This design was run with modified .lib files in place of the original ASAP7 PDK's. Gate delays, capacitances and power were changed (see the excerpt below), so these are not the results of the original ASAP7. The PDK's .lef, .gds and wire RC files are unchanged.

[src/rtl/uart_rx_fifo.sv]
// UART receiver: 2-FF synchroniser, optional parity, 1/2 stop bits, error pulses and a receive FIFO.
// Define UART_RX_MAJORITY_EN to decide each bit by a 2-of-3 vote of the last three clocks.
module uart_rx_fifo #(
  parameter int CLK_FREQ   = 12000000,
  parameter int BAUD       = 9600,
  parameter int NUM_BITS   = 8,
  parameter int PARITY     = 0,
  parameter int STOP_BITS  = 1,
  parameter int FIFO_DEPTH = 4
) (
  input  logic                i_clk,
  input  logic                i_rst_n,
  input  logic                i_data,
  output logic [NUM_BITS-1:0] o_data,
  output logic                o_valid,
  input  logic                i_ready,
  output logic                o_busy,
  output logic                o_parity_err,
  output logic                o_frame_err,
  output logic                o_overrun
);
  localparam int CLKS_PER_BIT = CLK_FREQ / BAUD;
  localparam int CW = $clog2(CLKS_PER_BIT);
  localparam int IW = $clog2(NUM_BITS);
  localparam int AW = (FIFO_DEPTH > 1) ? $clog2(FIFO_DEPTH) : 1;
  localparam logic [CW-1:0] CNT_LAST = CW'(CLKS_PER_BIT - 1);
  localparam logic [CW-1:0] CNT_HALF = CW'(CLKS_PER_BIT / 2 - 1);

  typedef enum logic [2:0] {S_IDLE, S_START, S_DATA, S_PARITY, S_STOP, S_BREAK} state_t;

  state_t              state_q, state_d;
  logic [1:0]          sync_q;
  logic [CW-1:0]       cnt_q, cnt_d;
  logic [IW-1:0]       idx_q, idx_d;
  logic [NUM_BITS-1:0] shift_q, shift_d;
  logic                perr_q, perr_d;
  logic                stop_q, stop_d;
  logic                pe_q, pe_d, fe_q, fe_d, ov_q, ov_d;
  logic                push_req;
  logic                rx;
  logic [CW-1:0]       target;
  logic                at_sample;
  logic                bit_val;

  assign rx = sync_q[1];
  // START decides at the half-bit point; every other state at the end of the bit.
  assign target    = (state_q == S_START) ? CNT_HALF : CNT_LAST;
  assign at_sample = (cnt_q == target);

`ifdef UART_RX_MAJORITY_EN
  logic [1:0] vote_q, vote_d;

  always_comb begin
    vote_d = vote_q;
    if (cnt_q == target - CW'(2)) vote_d[0] = rx;
    if (cnt_q == target - CW'(1)) vote_d[1] = rx;
  end

  always_ff @(posedge i_clk or negedge i_rst_n) begin
    if (!i_rst_n) vote_q <= 2'b11;
    else          vote_q <= vote_d;
  end

  assign bit_val = (vote_q[0] & vote_q[1]) | (vote_q[0] & rx) | (vote_q[1] & rx);
`else
  assign bit_val = rx;
`endif

  always_ff @(posedge i_clk or negedge i_rst_n) begin
    if (!i_rst_n) begin
      sync_q  <= 2'b11;
      state_q <= S_IDLE;
      cnt_q   <= '0;
      idx_q   <= '0;
      shift_q <= '0;
      perr_q  <= 1'b0;
      stop_q  <= 1'b0;
      pe_q    <= 1'b0;
      fe_q    <= 1'b0;
      ov_q    <= 1'b0;
    end else begin
      sync_q  <= {sync_q[0], i_data};
      state_q <= state_d;
      cnt_q   <= cnt_d;
      idx_q   <= idx_d;
      shift_q <= shift_d;
      perr_q  <= perr_d;
      stop_q  <= stop_d;
      pe_q    <= pe_d;
      fe_q    <= fe_d;
      ov_q    <= ov_d;
    end
  end

  always_comb begin
    state_d  = state_q;
    cnt_d    = cnt_q + CW'(1);
    idx_d    = idx_q;
    shift_d  = shift_q;
    perr_d   = perr_q;
    stop_d   = stop_q;
    push_req = 1'b0;
    pe_d     = 1'b0;
    fe_d     = 1'b0;
    case (state_q)
      S_IDLE: begin
        cnt_d = '0;
        if (!rx) state_d = S_START;
      end
      S_START: begin
        if (at_sample) begin
          cnt_d   = '0;
          idx_d   = '0;
          perr_d  = 1'b0;
          stop_d  = 1'b0;
          state_d = bit_val ? S_IDLE : S_DATA;
        end
      end
      S_DATA: begin
        if (at_sample) begin
          cnt_d          = '0;
          shift_d[idx_q] = bit_val;
          if (idx_q == IW'(NUM_BITS - 1)) state_d = (PARITY != 0) ? S_PARITY : S_STOP;
          else                            idx_d   = idx_q + IW'(1);
        end
      end
      S_PARITY: begin
        if (at_sample) begin
          cnt_d   = '0;
          perr_d  = (PARITY == 1) ? ~(^shift_q ^ bit_val) : (^shift_q ^ bit_val);
          state_d = S_STOP;
        end
      end
      S_STOP: begin
        if (at_sample) begin
          cnt_d = '0;
          if (!bit_val) begin
            fe_d    = 1'b1;
            state_d = S_BREAK;
          end else if (STOP_BITS == 1 || stop_q) begin
            // Leave half a bit early so a back-to-back start edge is not missed.
            state_d = S_IDLE;
            if (perr_q) pe_d     = 1'b1;
            else        push_req = 1'b1;
          end else begin
            stop_d = 1'b1;
          end
        end
      end
      S_BREAK: begin
        cnt_d = '0;
        if (rx) state_d = S_IDLE;
      end
      default: state_d = S_IDLE;
    endcase
  end

  logic [NUM_BITS-1:0] mem_q [FIFO_DEPTH];
  logic [AW-1:0]       wr_q, rd_q;
  logic [AW:0]         fcnt_q;
  logic                full, pop, push;

  assign full = (fcnt_q == (AW + 1)'(FIFO_DEPTH));
  assign pop  = o_valid && i_ready;
  assign push = push_req && (!full || pop);
  assign ov_d = push_req && full && !pop;

  always_ff @(posedge i_clk) begin
    if (push) mem_q[wr_q] <= shift_q;
  end

  always_ff @(posedge i_clk or negedge i_rst_n) begin
    if (!i_rst_n) begin
      wr_q   <= '0;
      rd_q   <= '0;
      fcnt_q <= '0;
    end else begin
      if (push) wr_q <= wr_q + AW'(1);
      if (pop)  rd_q <= rd_q + AW'(1);
      if (push && !pop)      fcnt_q <= fcnt_q + (AW + 1)'(1);
      else if (pop && !push) fcnt_q <= fcnt_q - (AW + 1)'(1);
    end
  end

  assign o_valid      = (fcnt_q != '0);
  assign o_data       = o_valid ? mem_q[rd_q] : '0;
  assign o_busy       = (state_q != S_IDLE);
  assign o_parity_err = pe_q;
  assign o_frame_err  = fe_q;
  assign o_overrun    = ov_q;
endmodule

[config.mk]
export PLATFORM = asap7
export DESIGN_NAME = uart_rx_fifo
export DESIGN_NICKNAME = d
export VERILOG_FILES = /design/src/rtl/uart_rx_fifo.sv
export SDC_FILE = /design/constraint.sdc
export NUM_CORES = 1
export LEC_CHECK = 0
export BUFFER_PORTS_ARGS = -buffer_cell BUFx2_ASAP7_75t_R
export CELL_PAD_IN_SITES_DETAIL_PLACEMENT = 1
export CELL_PAD_IN_SITES_GLOBAL_PLACEMENT = 1
export CORE_UTILIZATION = 40
export CORNER = TC
export DETAILED_ROUTE_END_ITERATION = 6
export HOLD_SLACK_MARGIN = 2.0
export PLACE_DENSITY = 0.7
export RECOVER_POWER = 100
export SLEW_MARGIN = 10
export SYNTH_ARGS = -nofsm -noshare
export SYNTH_HDL_FRONTEND = slang
export SYNTH_SLANG_ARGS = --single-unit
export TC_NLDM_LIB_FILES = /design/modified/asap7sc7p5t_AO_RVT_TT_nldm_211120.lib /design/modified/asap7sc7p5t_INVBUF_RVT_TT_nldm_220122.lib /design/modified/asap7sc7p5t_OA_RVT_TT_nldm_211120.lib /design/modified/asap7sc7p5t_SIMPLE_RVT_TT_nldm_211120.lib /design/modified/asap7sc7p5t_SEQ_RVT_TT_nldm_220123.lib
export TNS_END_PERCENT = 20
[constraint.sdc]
# times in ps, capacitances in fF
create_clock -name i_clk -period 300 [get_ports i_clk]
set_clock_uncertainty 5 [all_clocks]
set_input_delay 60 -clock i_clk [delete_from_list [all_inputs] [get_ports i_clk]]
set_output_delay 60 -clock i_clk [all_outputs]
set_load 3 [all_outputs]
[asap7_excerpts/config.mk]
# From asap7/config.mk (excerpt)
# The design's config.mk overrides what is set with ?=.
export DONT_USE_CELLS          = *x1p*_ASAP7* *xp*_ASAP7*
export DONT_USE_CELLS          += SDF* ICG*
export PLACE_DENSITY ?= 0.60
export MIN_ROUTING_LAYER       ?= M2
export MIN_CLK_ROUTING_LAYER   ?= M4
export MAX_ROUTING_LAYER       ?= M7
[asap7_excerpts/tech.lef]
# From asap7/lef/asap7_tech_1x_201209.lef (excerpt)
LAYER M1
  TYPE ROUTING ;
  DIRECTION VERTICAL ;
  PITCH 0.036 ;
  WIDTH 0.018 ;
END M1
LAYER M2
  TYPE ROUTING ;
  DIRECTION HORIZONTAL ;
  WIDTH 0.018 ;
  PITCH 0.045 0.036 ;
END M2
LAYER M3
  TYPE ROUTING ;
  DIRECTION VERTICAL ;
  PITCH 0.036 ;
  WIDTH 0.018 ;
END M3
LAYER M4
  TYPE ROUTING ;
  DIRECTION HORIZONTAL ;
  PITCH 0.048 ;
  WIDTH 0.024 ;
END M4
LAYER M5
  TYPE ROUTING ;
  DIRECTION VERTICAL ;
  PITCH 0.048 ;
  WIDTH 0.024 ;
END M5
LAYER M6
  TYPE ROUTING ;
  DIRECTION HORIZONTAL ;
  PITCH 0.064 ;
  WIDTH 0.032 ;
END M6
LAYER M7
  TYPE ROUTING ;
  DIRECTION VERTICAL ;
  PITCH 0.064 ;
  WIDTH 0.032 ;
  TYPE ROUTING ;
  DIRECTION VERTICAL ;
END M7
# From asap7/lef/asap7sc7p5t_28_R_1x_220121a.lef (excerpt)
SITE asap7sc7p5t
  CLASS CORE ;
  SIZE 0.054 BY 0.270 ;
END asap7sc7p5t
[asap7_excerpts/setRC.tcl]
# From asap7/setRC.tcl (excerpt)
# Resistance in kohm and capacitance in fF, per um of wire. Final timing uses extracted values instead.
set_layer_rc -layer M2 -resistance 4.62311E-02 -capacitance 1.84542E-01
set_layer_rc -layer M3 -resistance 3.63251E-02 -capacitance 1.53955E-01
set_layer_rc -layer M4 -resistance 2.03083E-02 -capacitance 1.89434E-01
set_layer_rc -layer M5 -resistance 1.93005E-02 -capacitance 1.71593E-01
set_layer_rc -layer M6 -resistance 1.18619E-02 -capacitance 1.76146E-01
set_layer_rc -layer M7 -resistance 1.25311E-02 -capacitance 1.47030E-01
set_wire_rc -signal -resistance 3.23151E-02 -capacitance 1.73323E-01
set_wire_rc -clock -resistance 5.13971E-02 -capacitance 1.44549E-01
[asap7_excerpts/modified/cells.lib]
/* Modified .lib (not the original ASAP7 values) */
/* Excerpt of the modified library that the flow read. It holds, for a selection of cell families,
   the type with the most instances after synthesis. It also covers part of the worst setup path
   after synthesis. Delay tables are given for some arcs of that path, cut to the rows and columns
   near its slews and loads. Further tables are examples, with their first few index points only.
   Units and nominal conditions, the same in each file, are given once. Other cells, attributes and
   tables are omitted. */
/* /design/modified/asap7sc7p5t_AO_RVT_TT_nldm_211120.lib (modified) */
library (asap7sc7p5t_AO_RVT_TT_nldm_211120) {
  delay_model : table_lookup;
  capacitive_load_unit (1,ff);
  leakage_power_unit : "1pW";
  time_unit : "1ps";
  voltage_unit : "1V";
  nom_voltage : 0.7;
  lu_table_template (delay_template_7x7_x1) {
    variable_1 : input_net_transition;
    variable_2 : total_output_net_capacitance;
  }
  power_lut_template (power_template_7x7_x1) {
    variable_1 : input_transition_time;
    variable_2 : total_output_net_capacitance;
  }
  cell (AOI21x1_ASAP7_75t_R) {
    area : 0.11664;
    leakage_power () {
      value : 121.881;
    }
    pin (Y) {
      direction : output;
      function : "(!A1 * !B) + (!A2 * !B)";
      timing () {
        related_pin : "A1";
        timing_sense : negative_unate;
        timing_type : combinational;
        cell_rise (delay_template_7x7_x1) {
          index_1 ("5, 10, 20");
          index_2 ("0.36, 0.72");
          values ( \
            "6.49695, 7.71196", \
            "7.48865, 8.69213", \
            "8.96832, 10.4171" \
          );
        }
      }
      internal_power () {
        related_pin : "B";
        when : "(!A1 * !A2)";
        rise_power (power_template_7x7_x1) {
          index_1 ("5, 10");
          index_2 ("0.36, 0.72, 1.44");
          values ( \
            "0.182633, 0.185475, 0.188942", \
            "0.178497, 0.182031, 0.185229" \
          );
        }
      }
    }
    pin (A1) {
      direction : input;
      capacitance : 1.25715;
      rise_capacitance : 1.24168;
      fall_capacitance : 1.25715;
    }
    pin (A2) {
      direction : input;
      capacitance : 1.08852;
      rise_capacitance : 1.08852;
      fall_capacitance : 1.08759;
    }
    pin (B) {
      direction : input;
      capacitance : 1.28184;
      rise_capacitance : 1.28184;
      fall_capacitance : 1.27961;
    }
  }
}
/* /design/modified/asap7sc7p5t_INVBUF_RVT_TT_nldm_220122.lib (modified) */
library (asap7sc7p5t_INVBUF_RVT_TT_nldm_211120) {
  lu_table_template (delay_template_7x7_x1) {
    variable_1 : input_net_transition;
    variable_2 : total_output_net_capacitance;
  }
  cell (BUFx12f_ASAP7_75t_R) {
    area : 0.26244;
    pin (Y) {
      direction : output;
      function : "A";
      timing () {
        related_pin : "A";
        timing_sense : positive_unate;
        timing_type : combinational;
        cell_rise (delay_template_7x7_x1) {
          index_1 ("5, 10, 20");
          index_2 ("5.76, 11.52");
          values ( \
            "13.9713, 16.3532", \
            "15.6041, 17.9832", \
            "18.5785, 20.9462" \
          );
        }
        cell_fall (delay_template_7x7_x1) {
          index_1 ("20, 40, 80");
          index_2 ("5.76, 11.52");
          values ( \
            "19.8927, 22.0622", \
            "25.3817, 27.6229", \
            "32.8975, 35.3217" \
          );
        }
      }
    }
    pin (A) {
      direction : input;
      capacitance : 2.53031;
      rise_capacitance : 2.53031;
      fall_capacitance : 2.52872;
    }
  }
  cell (BUFx2_ASAP7_75t_R) {
    area : 0.0729;
    leakage_power () {
      value : 151.433;
    }
    pin (Y) {
      direction : output;
      function : "A";
    }
    pin (A) {
      direction : input;
      capacitance : 0.577021;
      rise_capacitance : 0.577021;
      fall_capacitance : 0.576968;
    }
  }
  cell (BUFx6f_ASAP7_75t_R) {
    area : 0.1458;
    pin (Y) {
      direction : output;
      function : "A";
      timing () {
        related_pin : "A";
        timing_sense : positive_unate;
        timing_type : combinational;
        cell_rise (delay_template_7x7_x1) {
          index_1 ("10, 20");
          index_2 ("5.76, 11.52");
          values ( \
            "17.3295, 21.2474", \
            "20.3616, 24.2633" \
          );
        }
      }
    }
    pin (A) {
      direction : input;
      capacitance : 1.2991;
      rise_capacitance : 1.29783;
      fall_capacitance : 1.2991;
    }
  }
  cell (INVx1_ASAP7_75t_R) {
    area : 0.04374;
    leakage_power () {
      value : 68.0412;
    }
    pin (Y) {
      direction : output;
      function : "!A";
    }
    pin (A) {
      direction : input;
      capacitance : 0.874098;
      rise_capacitance : 0.874098;
      fall_capacitance : 0.873702;
    }
  }
  cell (INVx5_ASAP7_75t_R) {
    area : 0.10206;
    pin (Y) {
      direction : output;
      function : "!A";
      timing () {
        related_pin : "A";
        timing_sense : negative_unate;
        timing_type : combinational;
        cell_rise (delay_template_7x7_x1) {
          index_1 ("10, 20, 40");
          index_2 ("2.88, 5.76, 11.52");
          values ( \
            "7.46969, 9.78529, 14.1875", \
            "9.8762, 12.9506, 17.7553", \
            "13.1696, 17.4938, 24.0073" \
          );
        }
      }
    }
    pin (A) {
      direction : input;
      capacitance : 4.09956;
      rise_capacitance : 4.0988;
      fall_capacitance : 4.09956;
    }
  }
}
/* /design/modified/asap7sc7p5t_OA_RVT_TT_nldm_211120.lib (modified) */
library (asap7sc7p5t_OA_RVT_TT_nldm_211120) {
  lu_table_template (delay_template_7x7_x1) {
    variable_1 : input_net_transition;
    variable_2 : total_output_net_capacitance;
  }
  cell (OA21x2_ASAP7_75t_R) {
    area : 0.10206;
    leakage_power () {
      value : 165.374;
    }
    pin (Y) {
      direction : output;
      function : "(A1 * B) + (A2 * B)";
      timing () {
        related_pin : "A2";
        timing_sense : positive_unate;
        timing_type : combinational;
        cell_rise (delay_template_7x7_x1) {
          index_1 ("5, 10, 20, 40");
          index_2 ("1.44, 2.88");
          values ( \
            "18.0301, 21.2619", \
            "19.3238, 22.5568", \
            "22.0717, 25.3342", \
            "26.803, 30.1102" \
          );
        }
      }
    }
    pin (A1) {
      direction : input;
      capacitance : 0.560231;
      rise_capacitance : 0.552616;
      fall_capacitance : 0.560231;
    }
    pin (A2) {
      direction : input;
      capacitance : 0.59074;
      rise_capacitance : 0.589763;
      fall_capacitance : 0.59074;
    }
    pin (B) {
      direction : input;
      capacitance : 0.578381;
      rise_capacitance : 0.578381;
      fall_capacitance : 0.570762;
    }
  }
}
/* /design/modified/asap7sc7p5t_SIMPLE_RVT_TT_nldm_211120.lib (modified) */
library (asap7sc7p5t_SIMPLE_RVT_TT_nldm_211120) {
  lu_table_template (delay_template_7x7_x1) {
    variable_1 : input_net_transition;
    variable_2 : total_output_net_capacitance;
  }
  power_lut_template (power_template_7x7_x1) {
    variable_1 : input_transition_time;
    variable_2 : total_output_net_capacitance;
  }
  cell (AND2x2_ASAP7_75t_R) {
    area : 0.08748;
    leakage_power () {
      value : 139.301;
    }
    pin (Y) {
      direction : output;
      function : "(A * B)";
    }
    pin (A) {
      direction : input;
      capacitance : 0.599324;
      rise_capacitance : 0.599324;
      fall_capacitance : 0.582928;
    }
    pin (B) {
      direction : input;
      capacitance : 0.652639;
      rise_capacitance : 0.652271;
      fall_capacitance : 0.652639;
    }
  }
  cell (AND3x4_ASAP7_75t_R) {
    area : 0.20412;
    pin (Y) {
      direction : output;
      function : "(A * B * C)";
      timing () {
        related_pin : "C";
        timing_sense : positive_unate;
        timing_type : combinational;
        cell_rise (delay_template_7x7_x1) {
          index_1 ("5, 10, 20");
          index_2 ("2.88, 5.76, 11.52");
          values ( \
            "27.1413, 31.2392, 38.0544", \
            "28.3218, 32.4282, 39.2377", \
            "30.276, 34.3676, 41.1796" \
          );
        }
      }
    }
    pin (A) {
      direction : input;
      capacitance : 1.23369;
      rise_capacitance : 1.23193;
      fall_capacitance : 1.23369;
    }
    pin (B) {
      direction : input;
      capacitance : 1.18153;
      rise_capacitance : 1.18153;
      fall_capacitance : 1.1363;
    }
    pin (C) {
      direction : input;
      capacitance : 1.22114;
      rise_capacitance : 1.22114;
      fall_capacitance : 1.1746;
    }
  }
  cell (NAND2x1_ASAP7_75t_R) {
    area : 0.08748;
    leakage_power () {
      value : 108.57;
    }
    pin (Y) {
      direction : output;
      function : "(!A) + (!B)";
      timing () {
        related_pin : "A";
        timing_sense : negative_unate;
        timing_type : combinational;
        cell_rise (delay_template_7x7_x1) {
          index_1 ("5, 10, 20");
          index_2 ("0.72, 1.44");
          values ( \
            "5.39609, 6.93748", \
            "6.2881, 7.88008", \
            "8.19036, 9.75234" \
          );
        }
      }
      internal_power () {
        related_pin : "B";
        rise_power (power_template_7x7_x1) {
          index_1 ("5, 10");
          index_2 ("0.72, 1.44, 2.88");
          values ( \
            "0.131849, 0.137093, 0.141341", \
            "0.126662, 0.130771, 0.135524" \
          );
        }
      }
    }
    pin (A) {
      direction : input;
      capacitance : 1.18822;
      rise_capacitance : 1.18822;
      fall_capacitance : 1.14477;
    }
    pin (B) {
      direction : input;
      capacitance : 1.1884;
      rise_capacitance : 1.18661;
      fall_capacitance : 1.1884;
    }
  }
  cell (NOR2x1_ASAP7_75t_R) {
    area : 0.08748;
    leakage_power () {
      value : 149.354;
    }
    pin (Y) {
      direction : output;
      function : "(!A * !B)";
      timing () {
        related_pin : "A";
        timing_sense : negative_unate;
        timing_type : combinational;
        cell_rise (delay_template_7x7_x1) {
          index_1 ("5, 10, 20");
          index_2 ("0.72, 1.44");
          values ( \
            "5.50771, 7.17269", \
            "6.40001, 8.07812", \
            "7.81672, 9.68403" \
          );
        }
      }
    }
    pin (A) {
      direction : input;
      capacitance : 1.06144;
      rise_capacitance : 1.02157;
      fall_capacitance : 1.06144;
    }
    pin (B) {
      direction : input;
      capacitance : 1.07821;
      rise_capacitance : 1.07821;
      fall_capacitance : 1.07559;
    }
  }
  cell (OR3x1_ASAP7_75t_R) {
    area : 0.08748;
    leakage_power () {
      value : 146.204;
    }
    pin (Y) {
      direction : output;
      function : "(A) + (B) + (C)";
      timing () {
        related_pin : "A";
        timing_sense : positive_unate;
        timing_type : combinational;
        cell_rise (delay_template_7x7_x1) {
          index_1 ("5, 10");
          index_2 ("0.72, 1.44");
          values ( \
            "10.2446, 12.601", \
            "11.5349, 13.8869" \
          );
        }
      }
    }
    pin (A) {
      direction : input;
      capacitance : 0.899094;
      rise_capacitance : 0.899094;
      fall_capacitance : 0.895906;
    }
    pin (B) {
      direction : input;
      capacitance : 0.840654;
      rise_capacitance : 0.823449;
      fall_capacitance : 0.840654;
    }
    pin (C) {
      direction : input;
      capacitance : 0.841089;
      rise_capacitance : 0.822279;
      fall_capacitance : 0.841089;
    }
  }
  cell (TIEHIx1_ASAP7_75t_R) {
    area : 0.04374;
    leakage_power () {
      value : 1.54323;
    }
    pin (H) {
      direction : output;
      function : "1";
    }
  }
  cell (XNOR2x2_ASAP7_75t_R) {
    area : 0.16038;
    leakage_power () {
      value : 217.614;
    }
    pin (Y) {
      direction : output;
      function : "(A * B) + (!A * !B)";
      timing () {
        related_pin : "A";
        timing_sense : positive_unate;
        timing_type : combinational;
        when : "B";
        cell_rise (delay_template_7x7_x1) {
          index_1 ("5, 10");
          index_2 ("1.44, 2.88");
          values ( \
            "13.4065, 15.669", \
            "14.1133, 16.3756" \
          );
        }
      }
    }
    pin (A) {
      direction : input;
      capacitance : 0.982382;
      rise_capacitance : 0.978077;
      fall_capacitance : 0.982382;
    }
    pin (B) {
      direction : input;
      capacitance : 0.949751;
      rise_capacitance : 0.949751;
      fall_capacitance : 0.844128;
    }
  }
}
/* /design/modified/asap7sc7p5t_SEQ_RVT_TT_nldm_220123.lib (modified) */
library (asap7sc7p5t_SEQ_RVT_TT_nldm_220123) {
  lu_table_template (delay_template_7x7) {
    variable_1 : input_net_transition;
    variable_2 : total_output_net_capacitance;
  }
  power_lut_template (passive_power_template_7x1) {
    variable_1 : input_transition_time;
  }
  cell (DFFASRHQNx1_ASAP7_75t_R) {
    area : 0.37908;
    leakage_power () {
      value : 268.356;
    }
    pin (QN) {
      direction : output;
      function : "IQN";
      timing () {
        related_pin : "CLK";
        timing_sense : non_unate;
        timing_type : rising_edge;
        cell_fall (delay_template_7x7) {
          index_1 ("5, 10");
          index_2 ("0.72, 1.44, 2.88, 5.76");
          values ( \
            "31.9129, 35.4611, 41.0018, 49.1936", \
            "32.957, 36.5133, 42.0567, 50.2484" \
          );
        }
      }
    }
    pin (CLK) {
      direction : input;
      capacitance : 0.569366;
      rise_capacitance : 0.569366;
      fall_capacitance : 0.567148;
      internal_power () {
        when : "(!D * !RESETN * !SETN * !QN)";
        rise_power (passive_power_template_7x1) {
          index_1 ("5, 10");
          values ( \
            "0.267014, 0.264108" \
          );
        }
      }
    }
    pin (D) {
      direction : input;
      capacitance : 0.690865;
      rise_capacitance : 0.690865;
      fall_capacitance : 0.687269;
    }
    pin (RESETN) {
      direction : input;
      capacitance : 0.909942;
      rise_capacitance : 0.909942;
      fall_capacitance : 0.906909;
    }
    pin (SETN) {
      direction : input;
      capacitance : 1.32772;
      rise_capacitance : 1.32501;
      fall_capacitance : 1.32772;
    }
    ff (IQN,IQNN) {
      clear : "!SETN";
      clocked_on : "CLK";
      next_state : "!D";
      preset : "!RESETN";
    }
  }
}
(results with the modified .lib)
* Cells and area after synthesis, for the excerpt's cell types
Instances and area:
- NAND2x1 | count 41, total area 3.587 um^2
- INVx1 | count 39, total area 1.706 um^2
- DFFASRHQNx1 | count 38, total area 14.405 um^2
- AOI21x1 | count 32, total area 3.732 um^2
- AND2x2 | count 28, total area 2.449 um^2
- BUFx2 | count 26, total area 1.895 um^2
- OA21x2 | count 21, total area 2.143 um^2
- XNOR2x2 | count 11, total area 1.764 um^2
- OR3x1 | count 11, total area 0.962 um^2
- NOR2x1 | count 6, total area 0.525 um^2
- BUFx12f | count 2, total area 0.525 um^2
- AND3x4 | count 1, total area 0.204 um^2
- BUFx6f | count 1, total area 0.146 um^2
- INVx5 | count 1, total area 0.102 um^2
- TIEHIx1 | count 1, total area 0.044 um^2
- types not in the excerpt (18) | count 147, total area 22.789 um^2
- total | count 406, total area 56.979 um^2

* Worst setup path after synthesis, arc by arc
No wires, ideal clock.
Launch: kind register to register, launch clock arrival 0.0 ps
Arc by arc:
- DFFASRHQNx1 | pins CLK to QN, edges rise to fall, input slew 0.0 ps, load 2.53 fF, arc delay 38.6 ps, arrival at the output 38.6 ps
- BUFx12f | pins A to Y, edges fall to fall, input slew 21.7 ps, load 10.11 fF, arc delay 22.0 ps, arrival at the output 60.6 ps
- INVx5 | pins A to Y, edges fall to rise, input slew 10.6 ps, load 2.70 fF, arc delay 7.5 ps, arrival at the output 68.1 ps
- AND3x4 | pins C to Y, edges rise to rise, input slew 7.7 ps, load 5.08 fF, arc delay 30.9 ps, arrival at the output 99.0 ps
- AND5x2 | pins D to Y, edges rise to rise, input slew 18.9 ps, load 3.19 fF, arc delay 45.3 ps, arrival at the output 144.3 ps
- OA21x2 | pins A2 to Y, edges rise to rise, input slew 23.6 ps, load 1.30 fF, arc delay 22.6 ps, arrival at the output 166.9 ps
- BUFx6f | pins A to Y, edges rise to rise, input slew 10.9 ps, load 6.70 fF, arc delay 18.2 ps, arrival at the output 185.1 ps
- BUFx12f | pins A to Y, edges rise to rise, input slew 13.0 ps, load 6.98 fF, arc delay 17.0 ps, arrival at the output 202.1 ps
- AND5x1 | pins D to Y, edges rise to rise, input slew 9.6 ps, load 0.59 fF, arc delay 38.8 ps, arrival at the output 240.9 ps
- OA21x2 | pins A2 to Y, edges rise to rise, input slew 15.8 ps, load 0.69 fF, arc delay 19.2 ps, arrival at the output 260.2 ps
At the end point: arrival 260.2 ps, data required time 283.6 ps, slack 23.4 ps

(results with the modified .lib)
==> reports/metrics.yaml <==
gr-total-overflow: 0
die_w_um: 13.9
p_total_uw: 657
clock-root-buffer: "BUFx4"
finalSetupViolCount: 0
clock_latency_ps: 61
outcome: "finished, final reports clean"
slew_violations: 0
fillers: 876
hold_start: "i_data"
antenna_cells: 0
critPathArrivalTime_ps: 335
row_count: 43
cts_sinks: 70
pre_cts_ws_ps: 23.6
final_core_util_pct: 45.4
synth.area.top_cells: "DFFASRHQNx1, DFFHQNx1, AOI21x1, NAND2x1, AND2x2"
worstMarginPinSlew_ps: 95.3
max_freq_mhz: 3440
vias: 3750
synth_area_um2: 57.0
vdd_ir_drop_max_v: 0.00318
worstSetupPathType: "register to register"
fp.dieH_um: 13.9
critPathBufInv: 2
final_area_um2: 62.6
wl_per_cell_um: 1.99
detail-route-antenna-nets: 0
ys.flop_type: "DFFASRHQNx1"
boundaryPins: 17
core_um2: 138
finalHoldViolCount: 0
cts_made_buffers: 9
rsz0062_at_grt: "false"
ys_ff_latch: 70
synth-seq-area-share_pct: 41.7
drtIter0Drc: 143
start_util_pct: 41.3
crit_family: "simple AND/OR/NAND/NOR gates"
grt_max_degree: 20
clock_path_buffers: 2
cpMaxStageDelayCell: "AND5x1"
async_flop_share_pct: 54.3
maxSlewHeadroom_pct: 70.2
synthDistinctLibCells: 33
syn_avg_cell_area_um2: 0.140
dpl_cell_area_um2: 60.6
grt_pass1_vias: 3707
drc: 0
grt_pass1_wl_um: 1790
drive_gt1_share_pct: 32.7
r2r-start: "state_q[0]"
layout.nets: 461
hold_path.class: "primary input to register"
cts-htree-levels: 3
track_usage_pct: 7.21
cts_tree: "done"
yosysTopAreaCell: "DFFASRHQNx1"
synth_warnings: 1
syn-instance-count: 406
place_hpwl_um: 772
cp_cell_sequence: "INVx5 > AND3x4 > AND5x1 > OA21x2 > BUFx6f > AND4x1 > AO21x1"
place.port_buffers: 16
routabilityCongestion: 0.522
crit_fanout: 13
cp-start-kind: "register"
cp.required_ps: 345
wl_um: 1090
timing.setup.tns_ps: 0
layout_setup_ws_ps: 9.07
vias_per_cell: 6.84
endpoint_kind: "register"
die-area_um2: 194
cts.reportedPaths.clkPinSlew_ps: 25
area_delta_synth_final_pct: 9.90
min_period_ps: 291
critPathMaxStageDelay_ps: 53
p_leak_nw: 53.9
maxCapViolCount: 0
synth_top_area_share_pct: 25.3
power_density_nw_per_um2: 10500
startpoint: "state_q[0]"
first_pass_iters: 4
post-route-period-util_pct: 97.0
[synth_stat cells, types with 7 or more instances]
library cell and instances:
DFFASRHQNx1 38, AND3x1 23, NAND2x1 41, AOI21x1 32
INVx1 39, OA21x2 21, OR4x1 7, OR5x1 8
OA211x2 20, OR3x1 11, DFFHQNx1 32, AND5x1 12
XNOR2x2 11, BUFx2 26, AND2x2 28, AO21x1 10
[worst register-to-register path, delay by kind of cell (launching register included)]
kind            cells  stage delay [ps]
compound gates      2               62
buf+inv             2               45
flops               1               50
simple gates        3              119
[cell type report]
class / instances / area [um2] / area share (%)
repair buffers: 34 / 2.78 / 4.45
multi-input cells: 264 / 28.5 / 45.5
clock inverters: 3 / 0.204 / 0.326
flip-flops and latches: 70 / 23.7 / 37.9
well taps: 86 / 2.51 / 4.00
clock buffers: 13 / 1.40 / 2.24
inverters: 40 / 1.84 / 2.93
tie cells: 38 / 1.66 / 2.65
[stage by stage]
stage / hold WS (ps) / std cells
2_1_floorplan: 26.3 / 443
3_3_place_gp: 27.4 / 525
3_5_place_dp: 27.9 / 525
4_1_cts: 11.7 / 543
5_1_grt: 9.32 / 548
6_report: 13.7 / 548
[cell usage in the layout, fill, tap and decap left out, types with 4 or more instances in the layout]
master       Yosys  final
OR4x1            7      7
AO21x1          10     10
OA21x2          21     21
BUFx3            2     11
NAND2x1         41     41
DFFHQNx1        32     32
BUFx4            0      9
AND2x2          28     28
OR5x1            8      8
XNOR2x2         11     11
OR3x1           11     10
TIEHIx1          1     38
OA211x2         20     20
AND5x1          12     13
INVx1           39     37
AND3x1          23     23
NOR2x1           6      6
OAI21x1          6      6
AOI21x1         32     32
XOR2x2           5      5
BUFx6f           1      4
BUFx2           26     22
AND4x1           6      6
OR2x2            5      5
DFFASRHQNx1     38     38
[sequential cells by signal, indices dropped and copies added (netlist names)]
signal,count
rd_q,2
fcnt_q,3
o_frame_err,1
state_q,3
o_overrun,1
sync_q,2
cnt_q,11
mem_q,32
perr_q,1
shift_q,8
wr_q,2
idx_q,3
o_parity_err,1
[layer usage]
layer / GRT usage, % / vias to the layer above / routed length (um)
M1: - / 1469 / -
M2: 16.4 / 2159 / 472
M3: 14.6 / 99 / 550
M4: 2.01 / 23 / 42
M5: 2.18 / 0 / 23
M6: 0 / 0 / 0
M7: 0 / - / 0
[cells by family (layout without fill, tap and decap cells)]
family | Yosys count | after routing | synth area share [%]
simple gates | 153 | 153 | 26.6
compound gates | 95 | 95 | 19.2
buf+inv | 71 | 90 | 7.98
flops | 70 | 70 | 41.7
xor+xnor | 16 | 16 | 4.50
other cells | 1 | 38 | 0.0768
[power breakdown]
part	internal, mW	total [mW]	leakage, nW	switching [mW]
logic	0.105	0.232	40.0	0.127
registers	0.237	0.252	11.8	0.0144
clock network	0.0584	0.174	2.15	0.115
[path summary, 6_finish.rpt]
kind                       slack [ps]  depth (start not counted)          to
max                                 9                          7  state_q[2]
min                                14                          2   sync_q[0]
max reg2reg                         9                          7  state_q[2]
min reg2reg                        27                          1   sync_q[1]
max in group asynchronous         198                          2    idx_q[2]
min in group asynchronous          16                          1    cnt_q[8]
[timing repair]
item | 4_1_cts | 5_1_grt
endpoints found under the setup margin | 9 | 8
resized for setup | 3 | 0
endpoints found under the hold margin | 1 | 0
hold buffers | 1 | 0
setup buffers | 1 | 5
(Power assumes the default switching activity.)
